**src/rtl/iq_split_if.sv**
```systemverilog
// Byte-in / dual-word-out FIFO handshake bundle for the IQ deinterleaver.
// master = deinterleaver side, slave = the FIFOs around it.
interface iq_split_if #(
  parameter int DATA_WIDTH = 32,
  parameter int BYTE_WIDTH = 8
);
  logic [BYTE_WIDTH-1:0] in_dout;
  logic                  in_empty;
  logic                  in_rd_en;
  logic [DATA_WIDTH-1:0] I_din;
  logic                  I_full;
  logic                  I_wr_en;
  logic [DATA_WIDTH-1:0] Q_din;
  logic                  Q_full;
  logic                  Q_wr_en;

  modport master (
    input  in_dout, in_empty, I_full, Q_full,
    output in_rd_en, I_din, I_wr_en, Q_din, Q_wr_en
  );

  modport slave (
    output in_dout, in_empty, I_full, Q_full,
    input  in_rd_en, I_din, I_wr_en, Q_din, Q_wr_en
  );
endinterface

```
**src/rtl/iq_split.sv**
```systemverilog
// IQ deinterleaver: 4 pops (I_lo,I_hi,Q_lo,Q_hi) then one joint I/Q write 1 cycle later; stalls while either output is full.
// IQ_QUANT_EN defined: outputs shifted left by BITS; undefined: sign-extended raw samples.
module iq_split #(
  parameter int DATA_WIDTH = 32,
  parameter int BYTE_WIDTH = 8,
  parameter int BITS       = 10
) (
  input  logic       clock,
  input  logic       reset,
  iq_split_if.master bus
);

  localparam int SAMPLE_W = 2 * BYTE_WIDTH;
`ifdef IQ_QUANT_EN
  localparam int SHIFT = BITS;
`else
  localparam int SHIFT = 0;
`endif

  if (DATA_WIDTH < SAMPLE_W + BITS) begin : g_bad_cfg
    $error("iq_split: DATA_WIDTH too narrow for sample plus BITS");
  end

  typedef enum logic [1:0] {
    S_READ  = 2'b01,
    S_WRITE = 2'b10
  } state_t;

  state_t                state_q, state_d;
  logic [1:0]            byte_cnt_q, byte_cnt_d;
  logic [BYTE_WIDTH-1:0] i_lo_q, i_lo_d, i_hi_q, i_hi_d;
  logic [BYTE_WIDTH-1:0] q_lo_q, q_lo_d, q_hi_q, q_hi_d;

  logic                  rd_en, wr_en;
  logic [DATA_WIDTH-1:0] i_out, q_out;
  logic [SAMPLE_W-1:0]   i16, q16;
  logic [DATA_WIDTH-1:0] i_ext, q_ext;

  assign i16   = {i_hi_q, i_lo_q};
  assign q16   = {q_hi_q, q_lo_q};
  assign i_ext = {{(DATA_WIDTH-SAMPLE_W){i16[SAMPLE_W-1]}}, i16};
  assign q_ext = {{(DATA_WIDTH-SAMPLE_W){q16[SAMPLE_W-1]}}, q16};

  always_comb begin
    state_d    = state_q;
    byte_cnt_d = byte_cnt_q;
    i_lo_d     = i_lo_q;
    i_hi_d     = i_hi_q;
    q_lo_d     = q_lo_q;
    q_hi_d     = q_hi_q;
    rd_en      = 1'b0;
    wr_en      = 1'b0;
    i_out      = '0;
    q_out      = '0;

    case (state_q)
      S_READ: begin
        rd_en = !bus.in_empty;
        if (rd_en) begin
          case (byte_cnt_q)
            2'd0:    i_lo_d = bus.in_dout;
            2'd1:    i_hi_d = bus.in_dout;
            2'd2:    q_lo_d = bus.in_dout;
            default: q_hi_d = bus.in_dout;
          endcase
          byte_cnt_d = byte_cnt_q + 2'd1;
          if (byte_cnt_q == 2'd3) state_d = S_WRITE;
        end
      end
      S_WRITE: begin
        // Both words go out together or not at all so I/Q never drift apart.
        i_out = i_ext << SHIFT;
        q_out = q_ext << SHIFT;
        if (!bus.I_full && !bus.Q_full) begin
          wr_en   = 1'b1;
          state_d = S_READ;
        end
      end
      default: begin
        state_d    = S_READ;
        byte_cnt_d = 2'd0;
      end
    endcase

    // A synchronous reset still masks this cycle's pop/write.
    if (reset) begin
      rd_en = 1'b0;
      wr_en = 1'b0;
      i_out = '0;
      q_out = '0;
    end
  end

  always_ff @(posedge clock) begin
    if (reset) begin
      state_q    <= S_READ;
      byte_cnt_q <= 2'd0;
      i_lo_q     <= '0;
      i_hi_q     <= '0;
      q_lo_q     <= '0;
      q_hi_q     <= '0;
    end else begin
      state_q    <= state_d;
      byte_cnt_q <= byte_cnt_d;
      i_lo_q     <= i_lo_d;
      i_hi_q     <= i_hi_d;
      q_lo_q     <= q_lo_d;
      q_hi_q     <= q_hi_d;
    end
  end

  assign bus.in_rd_en = rd_en;
  assign bus.I_wr_en  = wr_en;
  assign bus.Q_wr_en  = wr_en;
  assign bus.I_din    = i_out;
  assign bus.Q_din    = q_out;

endmodule

```
**src/flat_wrapper.sv**
```systemverilog
// flat-port wrapper written by rule: the top's interface ports become plain ports
module iq_split_flat 
#(
  parameter int DATA_WIDTH = 32,
  parameter int BYTE_WIDTH = 8,
  parameter int BITS       = 10
)
  (clock, reset, bus_in_dout, bus_in_empty, bus_I_full, bus_Q_full, bus_in_rd_en, bus_I_din, bus_I_wr_en, bus_Q_din, bus_Q_wr_en);
  iq_split_if #(.DATA_WIDTH(DATA_WIDTH), .BYTE_WIDTH(BYTE_WIDTH)) bus_i ();
  input  logic clock;
  input  logic reset;
  input wire logic [$bits(bus_i.in_dout)-1:0] bus_in_dout;
  input wire logic [$bits(bus_i.in_empty)-1:0] bus_in_empty;
  input wire logic [$bits(bus_i.I_full)-1:0] bus_I_full;
  input wire logic [$bits(bus_i.Q_full)-1:0] bus_Q_full;
  output wire logic [$bits(bus_i.in_rd_en)-1:0] bus_in_rd_en;
  output wire logic [$bits(bus_i.I_din)-1:0] bus_I_din;
  output wire logic [$bits(bus_i.I_wr_en)-1:0] bus_I_wr_en;
  output wire logic [$bits(bus_i.Q_din)-1:0] bus_Q_din;
  output wire logic [$bits(bus_i.Q_wr_en)-1:0] bus_Q_wr_en;
  assign bus_i.in_dout = bus_in_dout;
  assign bus_i.in_empty = bus_in_empty;
  assign bus_i.I_full = bus_I_full;
  assign bus_i.Q_full = bus_Q_full;
  assign bus_in_rd_en = bus_i.in_rd_en;
  assign bus_I_din = bus_i.I_din;
  assign bus_I_wr_en = bus_i.I_wr_en;
  assign bus_Q_din = bus_i.Q_din;
  assign bus_Q_wr_en = bus_i.Q_wr_en;
  iq_split #(.DATA_WIDTH(DATA_WIDTH), .BYTE_WIDTH(BYTE_WIDTH), .BITS(BITS)) u_core (.clock(clock), .reset(reset), .bus(bus_i));
endmodule
```
**config.mk**
```make
export PLATFORM = ihp-sg13g2
export DESIGN_NAME = iq_split_flat
export DESIGN_NICKNAME = d
export VERILOG_FILES = /design/src/rtl/iq_split_if.sv /design/src/rtl/iq_split.sv /design/src/flat_wrapper.sv
export SDC_FILE = /design/constraint.sdc
export NUM_CORES = 1
export LEC_CHECK = 0
export BUFFER_PORTS_ARGS = -buffer_cell sg13g2_buf_2
export CAP_MARGIN = 30
export CORE_AREA = 18 18 130 133
export CTS_CLUSTER_SIZE = 5
export DETAILED_ROUTE_END_ITERATION = 10
export DIE_AREA = 0 0 148 151
export GPL_TIMING_DRIVEN = 1
export REMOVE_ABC_BUFFERS = 1
export SLEW_MARGIN = 20
export SYNTH_ARGS = -nofsm -noshare
export SYNTH_HDL_FRONTEND = slang
export SYNTH_SLANG_ARGS = --single-unit
export TNS_END_PERCENT = 30
```
**constraint.sdc**
```tcl
create_clock -name clock -period 3.1 [get_ports clock]
set_input_delay 0.465 -clock clock [delete_from_list [all_inputs] [get_ports clock]]
set_output_delay 0.465 -clock clock [all_outputs]
set_load 0.01 [all_outputs]
```
## Yosys cells after proc, flatten, opt, wreduce, memory -nomap -nowiden

Cells that the tools add are included.
W data, S select, Z words.

| cells by class | value |
|---|---|
| $add $sub $neg | 1 |
| bitwise logic cells | 3 |
| reductions and logical operators | 12 |
| eq/ne operators | 8 |
| multiplexer cells | 15 |

Operator list:

| cell | number |
|---|---|
| $mux W32 | 4 |
| $reduce_and A3 Y1 | 5 |
| $mux W2 | 4 |
| $pmux W2 S2 | 2 |
| $eq A2 B2 Y1 const B | 3 |
| $mux W1 | 5 |
| $eq A2 B1 Y1 const B | 2 |
| $ne A2 B1 Y1 const B | 2 |
| $logic_not A1 Y1 | 3 |
| $not A1 Y1 | 3 |
| $reduce_or A3 Y1 | 1 |
| $add A2 B1 Y2 const B | 1 |
| $logic_not A2 Y1 | 1 |
| $ne A2 B2 Y1 const B | 1 |
| $reduce_and A2 Y1 | 1 |
| $logic_and A1 B1 Y1 | 1 |

| storage, ports and cells | value |
|---|---|
| bits in registers | 36 |
| input port bits | 13 |
| output and inout port bits | 67 |

## Longest topological paths before layout

Gate-level depths: netlist of the first run.

| logic depth | value |
|---|---|
| depth in word-level cells | 5 |
| depth in mapped cells | 7 |
| depth with buffers taken out | 3 |

## Worst setup path before layout of the first run

Ideal clock, no wire load.

| timing | value |
|---|---|
| path kind | input port to output port |
| start | input port reset |
| end | output port bus_Q_din[16] |
| stages on the path | 7 |
| arrival | 1.259 ns |
| slack | 1.376 ns |
| buffers on the path | 4 |
| required time | 2.635 ns |
| path through | buf_2 inv_1 and2_1 buf_2 buf_2 and2_1 buf_1 |

| on the way | value |
|---|---|
| longest elaborated chain between the ends | 1 |

Ends and longest elaborated chain:

| what | line | RTL |
|---|---|---|
| from (decl) | flat_wrapper.sv:11 | `input logic reset;` |
| $mux W32 | iq_split.sv:86 | `if (reset) begin` |
| to (decl) | flat_wrapper.sv:19 | `output wire logic [$bits(bus_i.Q_din)-1:0] bus_Q_din;` |

No other way between the ends.

## Worst setup path in the final report of the first run

| timing | value |
|---|---|
| start | register u_core.state_q[1] |
| end | output port bus_I_din[27] |

| on the way | value |
|---|---|
| longest elaborated chain between the ends | 3 |

Ends and longest elaborated chain:

| what | line | RTL |
|---|---|---|
| from (decl) | iq_split.sv:29 | `state_t state_q, state_d;` |
| from (signal assigned) | iq_split.sv:103 | `state_q <= state_d;` |
| $eq A2 B2 Y1 | iq_split.sv:56 | `case (state_q)` |
| $mux W32 | iq_split.sv:56 |  |
| $mux W32 | iq_split.sv:86 |  |
| to (decl) | flat_wrapper.sv:17 | `output wire logic [$bits(bus_i.I_din)-1:0] bus_I_din;` |

No other way between the ends.

==> flow_summary.json, run 1 <==
{
  "crit_buf_inv": 3,
  "drt-total-wl_mm": 7.71,
  "die_w_um": 148,
  "drt-metal2-wl_mm": 4.54,
  "crit_fanout": 8,
  "max_freq_ghz": 0.509,
  "rows": 30,
  "hold_start": "u_core.byte_cnt_q[1]",
  "seqPwrFrac_pct": 69.7,
  "layout.cells.non_filler": 312,
  "arrival_ns": 1.50,
  "multi_input_area_sq_mm": 0.00152,
  "r2r_cells": 3,
  "clockBufferDepth": 2,
  "clock_latency_ns": 0.23,
  "worstSetupPathType": "register to output pin",
  "regToRegStartpoint": "u_core.state_q[0]",
  "yosys.area_share.simple_pct": 23.7,
  "fillCellCount": 860,
  "p_clk_share_pct": 23.3,
  "synthTopCellsByArea": "dfrbpq_1 48%, mux2_1 16%, nor2b_1 11%",
  "place_inst": 299,
  "dr.pass1.iters": 4,
  "dr.first_iter.drc_count": 45,
  "numPortBuffers": 79,
  "drv_fanout": 0,
  "synth-seq-area-share_pct": 48.2,
  "clockRootBuffer": "buf_4",
  "max_stage_delay_ns": 0.26,
  "synthTopCellsByCount": "45 x nor2b_1, 37 x buf_1, 36 x dfrbpq_1",
  "grt_antenna_before_repair": 0,
  "hp-class": "register to register",
  "area_growth_pct": 23.7,
  "synth_mux_area_share_pct": 15.9,
  "finalSetupViolCount": 0,
  "syn_area_per_cell_sq_um": 16.9,
  "grt_use_total_pct": 4.89,
  "drtAntennaViolNets": 0,
  "cp-start-kind": "register",
  "rsz0062_at_grt": "false",
  "maxSlewHeadroom_pct": 75.7,
  "cts_setup_buffers": 0,
  "reg2reg_to": "u_core.i_hi_q[2]",
  "place.gp.congestion": 0.515,
  "cts_tree": "built",
  "synth_top_area_share_pct": 48.2,
  "cp_cell_sequence": "nor2b_1 -> and2_1 -> buf_1 -> and2_1 -> buf_1 -> buf_2",
  "yosys_warnings": 1,
  "irDropWorstVdd_mv": 2.20,
  "first_global_vias": 1604,
  "tightestPinTransition_ns": 0.608,
  "max_cap_viol_count": 0,
  "total_leakage_power_nw": 521,
  "netlist_area_sq_mm": 0.00366,
  "synth-compound-area-share_pct": 1.09,
  "grt_first_pass_wirelength_mm": 11.4,
  "wl_metal4_um": 95,
  "globalRoute.totalOverflow": 0,
  "synth.distinct_cells": 21,
  "diodes": 0,
  "p_sw_mw": 0.147,
  "via_count": 1506,
  "yosys.area.top_type": "dfrbpq_1",
  "slew_violations": 0,
  "avgViaCountPerCell": 4.83,
  "power_density_mw_per_mm2": 209,
  "skew_ns": 0.00413,
  "clk_pin_slew_ns": 0.04,
  "timing.setup.tns_ns": 0,
  "initial_core_util_pct": 29.0,
  "final-hold-violation-count": 0,
  "cts_buffers": 9,
  "finalCritPeriodShare_pct": 63.3,
  "r2r_slack_ns": 1.77,
  "cts_hold_buf": 0,
  "hold_end": "u_core.byte_cnt_q[1]",
  "grt_max_degree": 9,
  "ioPinCount": 80,
  "ys_seq_elements": 36,
  "die_y_um": 151,
  "drcViolationCount": 0,
  "slowest_stage": "dfrbpq_1",
  "status": "complete, no violations",
  "wl_per_cell_um": 24.7,
  "dieArea_sq_mm": 0.0223,
  "crit_start": "u_core.state_q[1]",
  "end_kind": "output pin",
  "critical-path-top-delay-family": "simple AND/OR/NAND/NOR gates",
  "hold_depth": 2,
  "core-area_sq_mm": 0.0126,
  "htreeDepth": 3,
  "internal-power_mw": 0.797,
  "tapCellCount": 0,
  "p_comb_share_pct": 7.1,
  "p_sw_share_pct": 15.6,
  "finalCriticalPeriod_ns": 1.96,
  "register_area_sq_mm": 0.00176,
  "yosysMostFrequentCell": "nor2b_1",
  "synth_flop_cell": "dfrbpq_1",
  "fin_nets": 323,
  "cts_resized": 0,
  "cts.sinks": 36,
  "drive_above_1_share_pct": 28.8,
  "dpl.hpwl_mm": 6.14,
  "synthXorXnorAreaFrac_pct": 0.794,
  "syn_inst": 216,
  "cp.required_ns": 2.63,
  "synth_comb_area_leader": "simple AND/OR/NAND/NOR gates",
  "wl_metal3_mm": 3.07
}
## registers in the layout, indices dropped and copies added, names as in the netlist
| register | count |
|---|---|
| u_core.byte_cnt_q | 2 |
| u_core.i_hi_q | 8 |
| u_core.state_q | 2 |
| u_core.q_lo_q | 8 |
| u_core.i_lo_q | 8 |
| u_core.q_hi_q | 8 |
## how the worst max path moves through the flow
stage                         end  slack, ns  cells after the start
floorplan           bus_I_din[15]       1.15                      3
global placement    bus_I_din[17]       1.22                      7
detailed placement  bus_I_din[27]       1.18                      7
CTS                 bus_I_din[27]       1.11                      6
global route        bus_I_din[19]       0.98                      6
finish              bus_I_din[27]       1.14                      6
## per-stage QoR
stage	utilization [%]	power (mW)	hold slack, ns	setup WS [ns]	area (sq um)
2_1_floorplan	-	0.710	0.320	1.15	3550
3_3_place_gp	34.6	0.732	0.347	1.22	4370
3_5_place_dp	34.6	0.733	0.353	1.18	4370
4_1_cts	35.8	0.955	0.365	1.11	4530
5_1_grt	35.8	0.983	0.376	0.985	4530
6_report	35.8	0.945	0.360	1.14	4530
## worst register-to-register path: stages (launching register included)
cell and delay (ns):
dfrbpq_1 0.23, nor2b_1 0.19, nand3_1 0.54, mux2_1 0.26
## cells by family (layout without fill, tap and decap cells)
logic type,after synthesis,count (layout)
simple gates,94,94
buf+inv,47,108
flops,36,36
mux,32,32
compound gates,4,4
xor+xnor,2,2
other cells,1,36
## power by group through the flow
| stage | Sequential (mW) | Clock [mW] | Combinational [mW] |
|---|---|---|---|
| floorplan | 0.664 | 0 | 0.0461 |
| global placement | 0.666 | 0 | 0.0659 |
| detailed placement | 0.666 | 0 | 0.0665 |
| CTS | 0.659 | 0.229 | 0.0671 |
| global route | 0.660 | 0.249 | 0.0735 |
| finish | 0.659 | 0.220 | 0.0666 |
## final cells by class
type	count	area share, %
tie cells	36	5.77
clock buffers	9	2.89
repair buffers	94	18.2
inverters	1	0.120
clock inverters	4	0.481
multi-input cells	132	33.5
flip-flops and latches	36	39.0
## layout by cell type, fill, tap and decap left out, types with 5 or more instances in the layout
cell / instances
buf_4: 9
tiehi: 36
inv_1: 5
and2_1: 33
buf_1: 15
buf_2: 79
mux2_1: 32
nor2b_1: 45
dfrbpq_1: 36
## metal layers
| metal | share of wire (%) | global-route usage (%) | vias up |
|---|---|---|---|
| Metal1 | - | - | 837 |
| Metal4 | 1.2 | 0 | 0 |
| Metal2 | 59 | 13.4 | 656 |
| Metal5 | 0 | 0 | - |
| Metal3 | 40 | 7.00 | 13 |
Note: power is estimated with default switching activity, not from simulation.
==> run 2: changes to the inputs <==
==> constraint.sdc (replaced) <==
create_clock -name clock -period 1.84 [get_ports clock]
set_input_delay 0.276 -clock clock [delete_from_list [all_inputs] [get_ports clock]]
set_output_delay 0.276 -clock clock [all_outputs]
set_load 0.01 [all_outputs]
==> run 2 against run 1 <==
Against the previous run:
- count of clock-buffer cells in the layout did not move
- highest routed layer unchanged
- critical path type unchanged
- power is 68% higher
- global-route usage is 0.12 points lower
- sequential share of layout area shrank 0.42 points
- combinational power is 68% higher
- die area is the same
==> flow_summary.json, run 2 (synthesis gave the netlist of run 1 again) <==
{
  "r2r_cells": 4,
  "grt_max_degree": 9,
  "rows": 30,
  "crit_buf_inv": 4,
  "regToRegStartpoint": "u_core.state_q[0]",
  "place.gp.congestion": 0.503,
  "grt_first_pass_wirelength_mm": 11.3,
  "dpl.hpwl_mm": 6.15,
  "globalRoute.totalOverflow": 0,
  "cp-start-kind": "register",
  "grt_use_total_pct": 4.76,
  "initial_core_util_pct": 29.0,
  "max_cap_viol_count": 0,
  "maxSlewHeadroom_pct": 88.2,
  "finalSetupViolCount": 0,
  "slowest_stage": "dfrbpq_1",
  "drive_above_1_share_pct": 28.9,
  "wl_per_cell_um": 23.8,
  "crit_fanout": 8,
  "fin_area_sq_mm": 0.00457,
  "cts.sinks": 36,
  "layout.cells.non_filler": 318,
  "grt_antenna_before_repair": 0,
  "wl_metal3_mm": 3.25,
  "worstSetupPathType": "register to output pin",
  "ioPinCount": 80,
  "drv_fanout": 0,
  "crit_end": "bus_Q_din[6]",
  "dieArea_sq_mm": 0.0223,
  "clk_pin_slew_ns": 0.04,
  "avgViaCountPerCell": 4.81,
  "cts_tree": "built",
  "arrival_ns": 1.39,
  "drt-metal2-wl_mm": 4.25,
  "first_global_vias": 1624,
  "skew_ns": 0.00282,
  "clockBufferDepth": 2,
  "power_density_mw_per_mm2": 348,
  "place_inst": 305,
  "status": "complete, no violations",
  "area_growth_pct": 25.0,
  "cts_hold_buf": 0,
  "core-area_sq_mm": 0.0126,
  "clockRootBuffer": "buf_4",
  "max_stage_delay_ns": 0.25,
  "cp_cell_sequence": "nor2b_2 -> and2_1 -> buf_1 -> buf_2 -> buf_1 -> and2_1 -> buf_2",
  "crit_start": "u_core.state_q[1]",
  "tapCellCount": 0,
  "htreeDepth": 3,
  "cp_num_cells": 7,
  "critical-path-top-delay-family": "buffers and inverters",
  "total_leakage_power_nw": 525,
  "finalCritPeriodShare_pct": 90.3,
  "numPortBuffers": 79,
  "finalCriticalPeriod_ns": 1.66,
  "drt-total-wl_mm": 7.57,
  "irDropWorstVdd_mv": 5.02,
  "wl_metal4_um": 63,
  "fin_nets": 329,
  "die_y_um": 151,
  "drtAntennaViolNets": 0,
  "fillCellCount": 826,
  "hp-class": "input pin to register",
  "slew_violations": 0,
  "clock_latency_ns": 0.22,
  "end_kind": "output pin",
  "drcViolationCount": 0,
  "diodes": 0,
  "cts_buffers": 9,
  "r2r_slack_ns": 0.60,
  "tightestPinTransition_ns": 0.297,
  "timing.setup.tns_ns": 0,
  "final_common_cell": "buf_2",
  "max_freq_ghz": 0.602,
  "dr.pass1.iters": 4,
  "dr.first_iter.drc_count": 44,
  "layout_common_cells": "80 x buf_2, 44 x nor2b_1, 36 x dfrbpq_1, 36 x tiehi, 33 x and2_1",
  "final-hold-violation-count": 0,
  "rsz0062_at_grt": "false",
  "die_w_um": 148,
  "cp.required_ns": 1.56,
  "via_count": 1531,
  "reg2reg_to": "u_core.i_hi_q[7]",
  "placed_area_sq_mm": 0.00442,
  "holdWs_ns": 0.320
}
## run 2: worst register-to-register path, stage by stage, from the launching register on
cell,delay (ns)
dfrbpq_1,0.24
nor2b_1,0.21
nand3_1,0.28
buf_1,0.23
mux2_1,0.17
## run 2: what timing repair did
| item | CTS | global route |
|---|---|---|
| gates resized for setup | 0 | 1 |
| setup buffers | 0 | 0 |
| setup endpoints to repair | 0 | 8 |
## run 2: stage by stage
| step | total power [mW] | utilization [%] | worst slack [ns] |
|---|---|---|---|
| floorplan | 1.20 | - | 0.192 |
| global placement | 1.23 | 35.0 | 0.404 |
| detailed placement | 1.24 | 35.0 | 0.364 |
| CTS | 1.60 | 36.2 | 0.115 |
| global route | 1.65 | 36.2 | 0.0246 |
| finish | 1.59 | 36.2 | 0.178 |
## run 2: how the worst min path moves through the flow
| stage | startpoint | endpoint | slack, ns | depth (start not counted) |
|---|---|---|---|---|
| 2_1_floorplan | u_core.byte_cnt_q[1] | u_core.byte_cnt_q[1] | 0.32 | 2 |
| 3_3_place_gp | u_core.byte_cnt_q[1] | u_core.byte_cnt_q[1] | 0.36 | 2 |
| 3_5_place_dp | u_core.byte_cnt_q[1] | u_core.byte_cnt_q[1] | 0.36 | 2 |
| 4_1_cts | reset | u_core.state_q[1] | 0.32 | 4 |
| 5_1_grt | reset | u_core.state_q[0] | 0.34 | 3 |
| 6_report | reset | u_core.byte_cnt_q[1] | 0.32 | 4 |
## run 2: per-layer routing
metal	up-vias	track usage (%)	part of all wire (%)
Metal1	853	-	-
Metal2	672	12.3	56
Metal3	6	7.41	43
Metal4	0	0	0.83
Metal5	-	0	0
## run 2: layout make-up
cell class                 count  area, sq um  area share (%)
clock buffer                   9          131            2.86
clock inverter                 4         21.8           0.476
inverter                       1         5.44           0.119
multi-input combinational    132         1520            33.2
sequential                    36         1760            38.6
tie                           36          261            5.71
timing repair buffer         100          871            19.0
## run 2: where the power goes
part	internal [mW]	total, mW	switching [mW]
combinational	0.0614	0.112	0.0509
clock	0.185	0.367	0.181
sequential	1.10	1.11	0.0132
==> run 3: changes to the inputs <==
--- a/config.mk
+++ b/config.mk
@@ -5,12 +5,13 @@
 export SDC_FILE = /design/constraint.sdc
 export NUM_CORES = 1
 export LEC_CHECK = 0
+export ABC_AREA = 1
 export BUFFER_PORTS_ARGS = -buffer_cell sg13g2_buf_2
 export CAP_MARGIN = 30
-export CORE_AREA = 18 18 130 133
+export CORE_AREA = 18 18 131 134
 export CTS_CLUSTER_SIZE = 5
 export DETAILED_ROUTE_END_ITERATION = 10
-export DIE_AREA = 0 0 148 151
+export DIE_AREA = 0 0 149 152
 export GPL_TIMING_DRIVEN = 1
 export REMOVE_ABC_BUFFERS = 1
 export SLEW_MARGIN = 20
==> constraint.sdc (replaced) <==
create_clock -name clock -period 1.38 [get_ports clock]
set_input_delay 0.207 -clock clock [delete_from_list [all_inputs] [get_ports clock]]
set_output_delay 0.207 -clock clock [all_outputs]
set_load 0.01 [all_outputs]
==> run 3 against run 2 <==
Against the previous run:
- worst setup slack worse by 0.075 ns
- count of clock-buffer cells in the layout unchanged
- highest routed layer unchanged
- clock power up 36%
- combinational power up 33%
- critical endpoint is now bus_Q_din[31]
==> flow_summary.json, run 3 <==
{
  "diodes": 0,
  "via_count": 1791,
  "ioPinCount": 80,
  "syn_area_per_cell_sq_um": 14.7,
  "cp.required_ns": 1.17,
  "yosysMostFrequentCell": "nand2_1",
  "drv_fanout": 0,
  "layout_common_cells": "82 x buf_2, 38 x nand2_1, 36 x tiehi",
  "finalCriticalPeriod_ns": 1.28,
  "grt_first_pass_wirelength_mm": 12.4,
  "yosys_warnings": 1,
  "maxSlewHeadroom_pct": 94.1,
  "end_kind": "output pin",
  "area_growth_pct": 24.4,
  "status": "complete, no violations",
  "crit_buf_inv": 5,
  "netlist_area_sq_mm": 0.00371,
  "synth_flop_cell": "dfrbpq_1",
  "clock_latency_ns": 0.23,
  "final_core_util_pct": 36.3,
  "p_clk_share_pct": 23.6,
  "drt-total-wl_mm": 8.34,
  "max_freq_ghz": 0.783,
  "dieArea_sq_mm": 0.0226,
  "drt-metal2-wl_mm": 4.67,
  "dpl.hpwl_mm": 6.61,
  "hp-class": "input pin to register",
  "grt_max_degree": 9,
  "timing.setup.tns_ns": 0,
  "cts_hold_buf": 0,
  "skew_ns": 0.00373,
  "arrival_ns": 1.07,
  "tapCellCount": 0,
  "wl_per_cell_um": 23.0,
  "synthTopCellsByCount": "38 x nand2_1, 36 x buf_1, 36 x dfrbpq_1",
  "total_power_mw": 2.12,
  "finalSetupViolCount": 0,
  "p_comb_share_pct": 7.0,
  "max_cap_viol_count": 0,
  "fin_nets": 373,
  "rows": 30,
  "synthTopCellsByArea": "dfrbpq_1 47%, nor2b_1 7.8%, nand2_1 7.4%",
  "avgViaCountPerCell": 4.95,
  "finalCritPeriodShare_pct": 92.5,
  "initial_core_util_pct": 29.2,
  "numPortBuffers": 79,
  "ys_seq_elements": 36,
  "cts_tree": "built",
  "layout.cells.non_filler": 362,
  "grt_use_total_pct": 5.06,
  "core-area_sq_mm": 0.0127,
  "htreeDepth": 3,
  "synth.distinct_cells": 23,
  "cts.sinks": 36,
  "die_w_um": 149,
  "grt_antenna_before_repair": 0,
  "seqPwrFrac_pct": 69.3,
  "p_sw_share_pct": 16.7,
  "globalRoute.totalOverflow": 0,
  "syn_inst": 253,
  "wl_metal3_mm": 3.62,
  "internal-power_mw": 1.76,
  "synth_top_area_share_pct": 47.5,
  "cp_cell_sequence": "inv_4 -> nand3_1 -> buf_1 -> nor2b_2 -> buf_8 -> buf_2 -> buf_2",
  "power_density_mw_per_mm2": 458,
  "die_y_um": 152,
  "drtAntennaViolNets": 0,
  "synth-seq-area-share_pct": 47.5,
  "irDropWorstVdd_mv": 6.72,
  "drive_above_1_share_pct": 30.4,
  "place_inst": 347,
  "worstSetupPathType": "register to output pin",
  "total_leakage_power_nw": 518,
  "yosys.area.top_type": "dfrbpq_1",
  "drcViolationCount": 0,
  "dr.first_iter.drc_count": 91,
  "first_global_vias": 1876,
  "final-hold-violation-count": 0,
  "dr.pass1.iters": 4,
  "tightestPinTransition_ns": 0.148,
  "final_common_cell": "buf_2",
  "cts_buffers": 9,
  "p_sw_mw": 0.354,
  "clockRootBuffer": "buf_4",
  "critical-path-top-delay-family": "buffers and inverters",
  "cp-start-kind": "register",
  "clockBufferDepth": 2,
  "place.gp.congestion": 0.594,
  "max_stage_delay_ns": 0.20,
  "path_common_cell": "buf_2",
  "clk_pin_slew_ns": 0.04,
  "slowest_stage": "dfrbpq_1",
  "crit_fanout": 8,
  "fillCellCount": 871,
  "wl_metal4_um": 50,
  "slew_violations": 0
}
run 3: cell count changes after synthesis, sizes merged, moves of 12 or more:
cell | before | now
and2 | 33 | 0
nor2b | 45 | 33
nor2 | 4 | 25
nand2 | 2 | 41
a21oi | 0 | 25
mux2 | 32 | 0
nand3 | 4 | 27
run 3: per-layer routing:
metal   vias up  global-route usage (%)  share of wire, %
Metal4        0                       0              0.60
Metal2      788                    12.3                56
Metal5        -                       0                 0
Metal3       12                    8.33                43
Metal1      991                       -                 -
run 3: logic make-up after synthesis:
family / count (synthesis) / synth area share (%)
compound gates: 26 / 6.35
flops: 36 / 47.5
simple gates: 137 / 31.8
buf+inv: 53 / 14.2
other cells: 1 / 0.195
run 3: power by group through the flow:
stage	Clock (mW)	Sequential (mW)	Combinational (mW)
2_1_floorplan	0	1.48	0.0897
3_3_place_gp	0	1.48	0.146
3_5_place_dp	0	1.48	0.147
4_1_cts	0.514	1.47	0.148
5_1_grt	0.557	1.47	0.166
6_report	0.500	1.47	0.149
run 3: repair_timing:
| item | in CTS | in global routing |
|---|---|---|
| setup endpoints to repair | 36 | 42 |
| setup buffers | 0 | 2 |
| resized for setup | 3 | 8 |
| pin swaps | 0 | 1 |
run 3: final timing paths:
| check | from | endpoint | slack [ns] | cells after the start |
|---|---|---|---|---|
| setup / recovery | u_core.state_q[0] | bus_Q_din[31] | 0.10 | 7 |
| hold / removal | reset | u_core.byte_cnt_q[0] | 0.19 | 4 |
| setup reg to reg | u_core.state_q[0] | u_core.q_lo_q[0] | 0.35 | 7 |
| hold reg to reg | u_core.i_lo_q[7] | u_core.i_lo_q[7] | 0.30 | 2 |
run 3: final cells by class:
| cell class | count | area (sq um) | share of cell area, % |
|---|---|---|---|
| clock buffer | 9 | 131 | 2.83 |
| tie | 36 | 261 | 5.65 |
| inverter | 8 | 54.4 | 1.18 |
| clock inverter | 4 | 21.8 | 0.471 |
| timing repair buffer | 106 | 963 | 20.8 |
| multi-input combinational | 163 | 1420 | 30.8 |
| sequential | 36 | 1770 | 38.2 |
run 3: worst min-delay path, cell delays in order:
cell	delay, ns
buf_2	0.06
inv_2	0.05
o21ai_1	0.04
nor2_1	0.03
run 3: metrics by stage:
stage	hold slack, ns	area [sq um]	setup slack (ns)
floorplan	0.260	3500	-1.09
global placement	0.291	4420	0.137
detailed placement	0.291	4420	0.0710
CTS	0.172	4580	-0.0257
global route	0.186	4620	-0.0146
finish	0.190	4620	0.103
